### src/rtl/pipe_ctrl_pkg.sv
// Shared types and constants for the pipeline stall/flush controller.
package pipe_ctrl_pkg;

  typedef enum logic [1:0] {
    RUN      = 2'd0,
    MEM_WAIT = 2'd1,
    ERR      = 2'd2
  } state_t;

  localparam logic [4:0] REG_ZERO = 5'd0;

  // Bundle of every control line driven into the pipeline registers.
  typedef struct packed {
    logic pcEn;
    logic ifIdEn;
    logic idExEn;
    logic exMemEn;
    logic memWbEn;
    logic ifIdFlush;
    logic idExFlush;
    logic memWbBubble;
  } ctrl_t;

  // Canonical control patterns, MSB first in the field order above.
  localparam ctrl_t CTRL_RESET    = ctrl_t'(8'b00000_111);
  localparam ctrl_t CTRL_ERR      = ctrl_t'(8'b00000_001);
  localparam ctrl_t CTRL_MEMSTALL = ctrl_t'(8'b00001_001);
  localparam ctrl_t CTRL_BRANCH   = ctrl_t'(8'b11111_110);
  localparam ctrl_t CTRL_LOADUSE  = ctrl_t'(8'b00111_010);
  localparam ctrl_t CTRL_RUN      = ctrl_t'(8'b11111_000);

endpackage

### src/rtl/load_use_detect.sv
// Load-use hazard comparator; also shared with the forwarding unit.
module load_use_detect
  import pipe_ctrl_pkg::*;
(
  input  logic [4:0] i_idRs,
  input  logic [4:0] i_idRt,
  input  logic       i_exMemRead,
  input  logic [4:0] i_exRt,
  output logic       o_hazard
);

  // Register $0 is hard-wired, so a load targeting it can never cause a hazard.
  // Both sources are compared even if the ID instruction does not read them.
  assign o_hazard = i_exMemRead && (i_exRt != REG_ZERO) &&
                    ((i_exRt == i_idRs) || (i_exRt == i_idRt));

endmodule

### src/rtl/pipe_hazard_ctrl.sv
// Central stall/flush controller for the 5-stage pipeline: memory waits,
// load-use stalls, taken-branch squashes, memory timeout and stall counting.
module pipe_hazard_ctrl
  import pipe_ctrl_pkg::*;
#(
  parameter int MEM_TIMEOUT = 16,
  parameter int CNT_W       = 32
)
(
  input  logic             clk,
  input  logic             rst,
  input  logic [4:0]       id_rs,
  input  logic [4:0]       id_rt,
  input  logic             id_ex_mem_read,
  input  logic [4:0]       id_ex_rt,
  input  logic             ex_branch_taken,
  input  logic             dm_req,
  input  logic             dm_ready,
  output logic             pc_en,
  output logic             if_id_en,
  output logic             id_ex_en,
  output logic             ex_mem_en,
  output logic             mem_wb_en,
  output logic             if_id_flush,
  output logic             id_ex_flush,
  output logic             mem_wb_bubble,
  output logic             mem_err,
  output logic [CNT_W-1:0] stall_cnt
);

  localparam int                WAIT_W    = $clog2(MEM_TIMEOUT + 1);
  localparam logic [WAIT_W-1:0] WAIT_LAST = WAIT_W'(MEM_TIMEOUT - 1);
  localparam logic [CNT_W-1:0]  CNT_MAX   = '1;

  state_t            r_state;
  state_t            w_nextState;
  logic [WAIT_W-1:0] r_waitCnt;
  logic [WAIT_W-1:0] w_nextWaitCnt;
  logic              r_memErr;
  logic              w_nextMemErr;
  logic [CNT_W-1:0]  r_stallCnt;
  logic              w_loadUse;
  ctrl_t             w_pipeCtrl;
  ctrl_t             w_ctrl;

  load_use_detect u_loadUseDetect (
    .i_idRs      (id_rs),
    .i_idRt      (id_rt),
    .i_exMemRead (id_ex_mem_read),
    .i_exRt      (id_ex_rt),
    .o_hazard    (w_loadUse)
  );

  // Pipeline decision when memory is not holding things up: a taken branch
  // squashes the ID instruction, so it outranks a load-use hit.
  always_comb begin
    w_pipeCtrl = CTRL_RUN;
    if (ex_branch_taken) begin
      w_pipeCtrl = CTRL_BRANCH;
    end else if (w_loadUse) begin
      w_pipeCtrl = CTRL_LOADUSE;
    end
  end

  // Next-state and control outputs; a completing access in MEM_WAIT falls
  // through to the normal pipeline decision in the same cycle.
  always_comb begin
    w_nextState   = r_state;
    w_nextWaitCnt = r_waitCnt;
    w_nextMemErr  = r_memErr;
    w_ctrl        = CTRL_RUN;
    if (rst) begin
      w_ctrl = CTRL_RESET;
    end else begin
      case (r_state)
        RUN: begin
          if (dm_req && !dm_ready) begin
            w_ctrl        = CTRL_MEMSTALL;
            w_nextState   = MEM_WAIT;
            w_nextWaitCnt = WAIT_W'(1);
          end else begin
            w_ctrl = w_pipeCtrl;
          end
        end
        MEM_WAIT: begin
          if (dm_ready) begin
            w_ctrl        = w_pipeCtrl;
            w_nextState   = RUN;
            w_nextWaitCnt = '0;
          end else begin
            w_ctrl = CTRL_MEMSTALL;
            if (r_waitCnt == WAIT_LAST) begin
              w_nextState   = ERR;
              w_nextMemErr  = 1'b1;
              w_nextWaitCnt = '0;
            end else begin
              w_nextWaitCnt = r_waitCnt + 1'b1;
            end
          end
        end
        ERR: begin
          w_ctrl = CTRL_ERR;
        end
        default: begin
          w_nextState   = RUN;
          w_nextWaitCnt = '0;
        end
      endcase
    end
  end

  // State register.
  always_ff @(posedge clk or posedge rst) begin
    if (rst) begin
      r_state <= RUN;
    end else begin
      r_state <= w_nextState;
    end
  end

  // Wait counter, sticky error flag and saturating stall counter.
  always_ff @(posedge clk or posedge rst) begin
    if (rst) begin
      r_waitCnt  <= '0;
      r_memErr   <= 1'b0;
      r_stallCnt <= '0;
    end else begin
      r_waitCnt <= w_nextWaitCnt;
      r_memErr  <= w_nextMemErr;
      if (!w_ctrl.pcEn && (r_stallCnt != CNT_MAX)) begin
        r_stallCnt <= r_stallCnt + 1'b1;
      end
    end
  end

  assign pc_en         = w_ctrl.pcEn;
  assign if_id_en      = w_ctrl.ifIdEn;
  assign id_ex_en      = w_ctrl.idExEn;
  assign ex_mem_en     = w_ctrl.exMemEn;
  assign mem_wb_en     = w_ctrl.memWbEn;
  assign if_id_flush   = w_ctrl.ifIdFlush;
  assign id_ex_flush   = w_ctrl.idExFlush;
  assign mem_wb_bubble = w_ctrl.memWbBubble;
  assign mem_err       = r_memErr;
  assign stall_cnt     = r_stallCnt;

endmodule

### config.mk
export PLATFORM = ihp-sg13g2
export DESIGN_NAME = pipe_hazard_ctrl
export DESIGN_NICKNAME = d
export VERILOG_FILES = /design/src/rtl/pipe_ctrl_pkg.sv /design/src/rtl/load_use_detect.sv /design/src/rtl/pipe_hazard_ctrl.sv
export SDC_FILE = /design/constraint.sdc
export NUM_CORES = 1
export LEC_CHECK = 0
export BUFFER_PORTS_ARGS = -buffer_cell sg13g2_buf_2
export CORE_MARGIN = 20
export CORE_UTILIZATION = 50
export CTS_BUF_LIST = sg13g2_buf_16
export DETAILED_ROUTE_END_ITERATION = 10
export PLACE_DENSITY_LB_ADDON = 0.3
export SETUP_SLACK_MARGIN = 0.15
export SYNTH_ARGS = -nofsm -noshare
export SYNTH_HDL_FRONTEND = slang
export SYNTH_HIERARCHICAL = 1
export SYNTH_SLANG_ARGS = --single-unit
### constraint.sdc
create_clock -name clk -period 3.1 [get_ports clk]
set_input_delay 0.465 -clock clk [delete_from_list [all_inputs] [get_ports clk]]
set_output_delay 0.465 -clock clk [all_outputs]
set_load 0.01 [all_outputs]
==> qor.yml, run 1 <==
period_share: 0.624
r2r-start: "r_state[0]"
setup_slack_ps: 1160
switchingPower_mw: 0.280
swShare: 0.180
synth-simple-area-share: 0.246
die_h_um: 128
final_util: 0.666
relSlewSlack: 0.852
via_per_inst: 5.94
pre_cts_ws_ps: 1030
finalWirelength_um: 7280
final_cell_mix: "buf_2 (61), dfrbpq_1 (40), xnor2_1 (33)"
grt_max_degree: 9
critPathKind: "in -> out"
syn-num-nets: 236
yosys_register_bits: 40
globalRoutemetal2Util: 0.170
tritoncts: "built"
fin_total_pwr_mw: 1.56
vias: 1723
powerDensity_mw_per_mm2: 322
final_area_mm2: 0.00484
drcViolationCount: 0
clock_skew_ps: 5.02
fin_crit_ps: 1940
reg2reg_to: "stall_cnt[30]"
cts.htree.levels: 3
end_kind: "output pin"
ir_drop_mv: 5.35
fmax_mhz: 517
syn_to_final_growth_pct: 25.2
core_region_area_mm2: 0.00726
ioPinCount: 62
use_metal3: 0.0934
layout-drive-gt1-share: 0.266
grt_antenna_before_repair: 0
slowest_stage: "buf_1"
detail-route-antenna-nets: 0
rows: 22
firstDrtPassIters: 4
path_common_cell: "buf_2"
layout_commonest_cell: "buf_2"
hpwl_um: 5850
die_area_mm2: 0.0164
holdBufCountCts: 0
worst_ep_required_time_ps: 2630
layout.nets: 313
cp_num_buf_inv: 4
portBuffers: 61
crit_arrival_ps: 1470
taps: 0
diodes: 0
synthesis.area_mm2: 0.00386
max_cap_viol_count: 0
synth_largest_area_cell: "dfrbpq_1"
ys_seq_area_frac: 0.507
cts_resized: 0
synthMuxAreaShare: 0.00470
grt_setup_unrepaired: "false"
wl_per_cell_um: 25.1
cts_setup_buffers: 0
path_cells: "buf_2, xor2_1, nor3_2, nand3_1, a21oi_1, nand3b_1, nand2_2, buf_1, inv_1, buf_2"
hold_path.class: "reg -> reg"
overflow: 0
worstPathMaxFanout: 7
synth_cell_types: 31
start_kind: "input port"
slew_violations: 0
clk_latency_ps: 160
synthTopCellsByArea: "dfrbpq_1 (51%), xnor2_1 (12%), nand4_1 (6.8%), nand3_1 (4.5%), a21oi_1 (2.8%)"
gp_congestion: 0.531
track_usage: 0.0640
avgSynthCellArea_um2: 18.0
placed_cell_area_mm2: 0.00443
worstMarginPinSlew_ps: 371
synth-compound-area-share: 0.0615
clockPowerShare: 0.372
hold_viol_final: 0
min_delay_worst_endpoint: "r_waitCnt[4]"
p_leak_nw: 185
internal_power_mw: 1.28
ff2ff_setup_slack_ps: 1470
drv_fanout: 0
synth_comb_area_leader: "simple AND/OR/NAND/NOR gates"
cts-root-buf: "buf_16"
p_comb_frac: 0.096
grt-busiest-layer: "Metal2"
metal4_usage: 0.00292
whs_path_depth: 2
setup_violations: 0
p_seq_frac: 0.532
die_w_um: 128
cp_top_family: "buffers and inverters"
cts.sinks: 40
hold_start: "r_waitCnt[4]"
cts_buffers: 9
fin_setup_tns_ps: 0
drt_iter0_markers: 42
grt_pass1_vias: 1835
grt_pass1_wl_um: 11500
yosys_warnings: 4
synthCells: 215
rr_worst_depth: 8
status: "completed"
clockBufferDepth: 2
path_clk_slew_ps: 20
cpPeakStageDelay_ps: 150
start_util: 0.532
synth-xor-area-share: 0.147
synth_top_area_frac: 0.507
## kinds of logic (layout without fill, tap and decap cells)
logic type | after synthesis | in the layout
simple gates | 94 | 94
flops | 40 | 40
xor+xnor | 39 | 39
compound gates | 24 | 24
buf+inv | 17 | 92
mux | 1 | 1
## cell usage after synthesis
cell type  number
a221oi_1        1
and2_1         12
nor2_1          8
and3_1          2
nor2_2          1
nand3_1        19
nor3_1          1
and3_2          1
dfrbpq_1       40
or4_1           1
a21o_1          4
xnor2_1        33
nor3_2          2
nor4_2          1
mux2_1          1
nor2b_1         1
nand3b_1        2
and4_1          4
or2_1           2
o21ai_1         7
and4_2          1
buf_4           3
buf_2           2
nand2_2         1
inv_1           9
nand4_1        24
nand2_1        10
nor4_1          1
xor2_1          6
a21oi_1        12
buf_1           3
## metrics by stage
step / instances / hold WS (ps)
after floorplan: 215 / 246
after global placement: 281 / 261
after detailed placement: 281 / 258
after CTS: 290 / 266
after global routing: 290 / 279
final: 290 / 267
## state kept, by name, summed over array words and instances, names as in the netlist
name,flops
r_waitCnt,5
stall_cnt,32
r_state,2
mem_err,1
## how the worst max path moves through the flow
stage,start,to,cells after the start
after floorplan,dm_req,pc_en,6
after global placement,id_ex_rt[3],stall_cnt[30],12
after detailed placement,id_ex_rt[3],stall_cnt[30],12
after CTS,id_ex_rt[3],pc_en,10
after global routing,id_ex_rt[3],pc_en,10
final,id_ex_rt[3],if_id_en,10
## cell type report
type,count,area (µm²)
sequential,40,1960
timing repair buffer,74,648
inverter,9,49.0
fill,356,2430
multi-input combinational,158,1770
clock buffer,9,408
## routing by layer
metal | part of all wire | routed length, µm
Metal5 | 0 | 0
Metal4 | 0.018 | 133
Metal3 | 0.41 | 3010
Metal2 | 0.57 | 4140
## power groups by stage
stage                     clock network, mW  logic, mW  registers, mW
after detailed placement                  0      0.149          0.833
after floorplan                           0     0.0780          0.831
after CTS                             0.585      0.153          0.828
after global routing                  0.604      0.164          0.836
after global placement                    0      0.147          0.831
final                                 0.578      0.150          0.828
## worst reg2reg max path, stage by stage (launching register included)
cell,delay (ps)
dfrbpq_1,250
inv_1,110
a221oi_1,360
nand2_2,120
buf_1,150
buf_1,140
buf_1,150
nand4_1,80
mux2_1,160
(Power assumes the default switching activity.)
==> run 2: changes to the inputs <==
==> constraint.sdc (replaced) <==
create_clock -name clk -period 1.8 [get_ports clk]
set_input_delay 0.27 -clock clk [delete_from_list [all_inputs] [get_ports clk]]
set_output_delay 0.27 -clock clk [all_outputs]
set_load 0.01 [all_outputs]
==> run 2 against run 1 <==
First-iteration DRC count is 24% higher. Highest routed layer unchanged. Worst setup slack worse by 830 ps. Sequential power is 71% higher. Die area stayed put.
==> qor.yml, run 2 (synthesized netlist as in run 1, its figures left out) <==
status: "completed"
powerDensity_mw_per_mm2: 549  # +71%
ff2ff_setup_slack_ps: 360  # -1110 ps
crit_arrival_ps: 1190  # -280 ps
r2r-start: "stall_cnt[23]"
cts.htree.levels: 3  # unchanged
layout.nets: 316  # +0.96%
portBuffers: 61  # unchanged
reg2reg_to: "stall_cnt[13]"
worstPathMaxFanout: 8  # +1
hold_path.class: "reg -> reg"
die_h_um: 128  # unchanged
cts.sinks: 40  # unchanged
cpPeakStageDelay_ps: 150  # about the same
worst_ep_required_time_ps: 1530  # -1100 ps
rr_worst_depth: 6  # -2
fin_crit_ps: 1460
fmax_mhz: 684
grt_setup_unrepaired: "false"
firstDrtPassIters: 4  # unchanged
cts_buffers: 9  # unchanged
rows: 22  # unchanged
vias: 1736  # +0.75%
drt_iter0_markers: 52  # +24%
grt_antenna_before_repair: 0  # unchanged
clk_latency_ps: 160  # about the same
end_kind: "output pin"
slowest_stage: "nand3b_1"
via_per_inst: 5.92  # -0.28%
p_leak_nw: 182  # -1.8%
fin_total_pwr_mw: 2.68  # +72%
switchingPower_mw: 0.479  # +71%
path_common_cell: "buf_2"
setup_slack_ps: 338  # -826 ps
taps: 0  # unchanged
path_clk_slew_ps: 20  # about the same
clockPowerShare: 0.372  # about the same
cts-root-buf: "buf_16"
swShare: 0.179  # -0.000939
wl_per_cell_um: 24.2  # -3.8%
grt_max_degree: 9  # unchanged
layout-drive-gt1-share: 0.273  # +0.00752
ioPinCount: 62  # unchanged
grt_pass1_vias: 1861  # +1.4%
hpwl_um: 5800  # -0.84%
clockBufferDepth: 2  # unchanged
hold_viol_final: 0  # unchanged
holdWs_ps: 271  # +4.11 ps
setup_violations: 0  # unchanged
final_util: 0.671  # +0.00575
diodes: 0  # unchanged
die_w_um: 128  # unchanged
final_cell_mix: "buf_2 (63), dfrbpq_1 (40), xnor2_1 (33)"
endpoint: "pc_en"
period_share: 0.812
fin_setup_tns_ps: 0  # unchanged
crit_path_start: "id_ex_rt[3]"
core_region_area_mm2: 0.00726  # unchanged
start_kind: "input port"
slew_violations: 0  # unchanged
cp_top_family: "simple AND/OR/NAND/NOR gates"
relSlewSlack: 0.876  # +0.0238
critPathKind: "in -> out"
path_cells: "buf_2, xor2_1, nor3_2, nand3_1, a21oi_1, nand3b_1, nand2_2, inv_1, buf_2"
tritoncts: "built"
worstMarginPinSlew_ps: 311  # -59.8 ps
internal_power_mw: 2.20  # +72%
die_area_mm2: 0.0164  # unchanged
detail-route-antenna-nets: 0  # unchanged
p_comb_frac: 0.098  # +0.002
largest_reg_flops: 32  # unchanged
crit_cells: 9  # -1
syn_to_final_growth_pct: 26.3
gp_congestion: 0.530  # -0.11%
fill_cells: 358  # +0.56%
track_usage: 0.0639  # about the same
finalWirelength_um: 7080  # -2.8%
max_cap_viol_count: 0  # unchanged
p_seq_frac: 0.530  # -0.002
grt_pass1_wl_um: 11500  # -0.50%
overflow: 0  # unchanged
drv_fanout: 0  # unchanged
cts_setup_buffers: 0  # unchanged
pre_cts_ws_ps: 205  # -820 ps
drcViolationCount: 0  # unchanged
cts_resized: 0  # unchanged
clock_skew_ps: 1.36  # -3.67 ps
holdBufCountCts: 0  # unchanged
start_util: 0.532  # unchanged
ir_drop_mv: 3.62  # -32%
cp_num_buf_inv: 3  # -1
layout_commonest_cell: "buf_2"
-- run 2: cell count changes in the layout (fill, tap and decap cells not counted) --
cell / delta
buf_8: +1
buf_2: +2
-- run 2: how the worst min path moves through the flow --
| stage | depth (start not counted) | endpoint | startpoint | slack, ps |
|---|---|---|---|---|
| 2_1_floorplan | 2 | r_waitCnt[4] | r_waitCnt[4] | 250 |
| 3_3_place_gp | 2 | r_waitCnt[4] | r_waitCnt[4] | 260 |
| 3_5_place_dp | 2 | r_waitCnt[4] | r_waitCnt[4] | 260 |
| 4_1_cts | 2 | r_waitCnt[4] | r_waitCnt[4] | 270 |
| 5_1_grt | 2 | r_waitCnt[4] | r_waitCnt[4] | 290 |
| 6_report | 2 | r_waitCnt[4] | r_waitCnt[4] | 270 |
-- run 2: per-layer routing --
layer   track usage  wire length, µm  up-vias
Metal5            0                0        -
Metal4      0.00146               86        0
Metal3        0.103             3120       15
Metal2        0.158             3880      767
Metal1            -                -      954
-- run 2: metrics by stage --
stage          area (µm²)  cells
2_1_floorplan        3860    215
3_3_place_gp         4470    284
3_5_place_dp         4470    284
4_1_cts              4880    293
5_1_grt              4880    293
6_report             4880    293
-- run 2: power by group through the flow --
stage               Combinational (mW)  Clock (mW)  Sequential, mW
floorplan                        0.134           0            1.43
detailed placement               0.265           0            1.43
global route                     0.294        1.05            1.43
global placement                 0.262           0            1.43
finish                           0.262       0.996            1.42
CTS                              0.271        1.01            1.42
-- run 2: cell type report --
class,instances,area [µm²],share of cell area
inverters,9,49.0,0.0100
clock buffers,9,408,0.0837
repair buffers,77,689,0.141
flip-flops and latches,40,1960,0.402
multi-input cells,158,1770,0.363
-- run 2: worst register-to-register path, delay by kind of cell, from the launching register on --
kind	cells	stage delay (ps)
simple gates	4	790
flops	1	220
buf+inv	1	200
xor+xnor	1	100
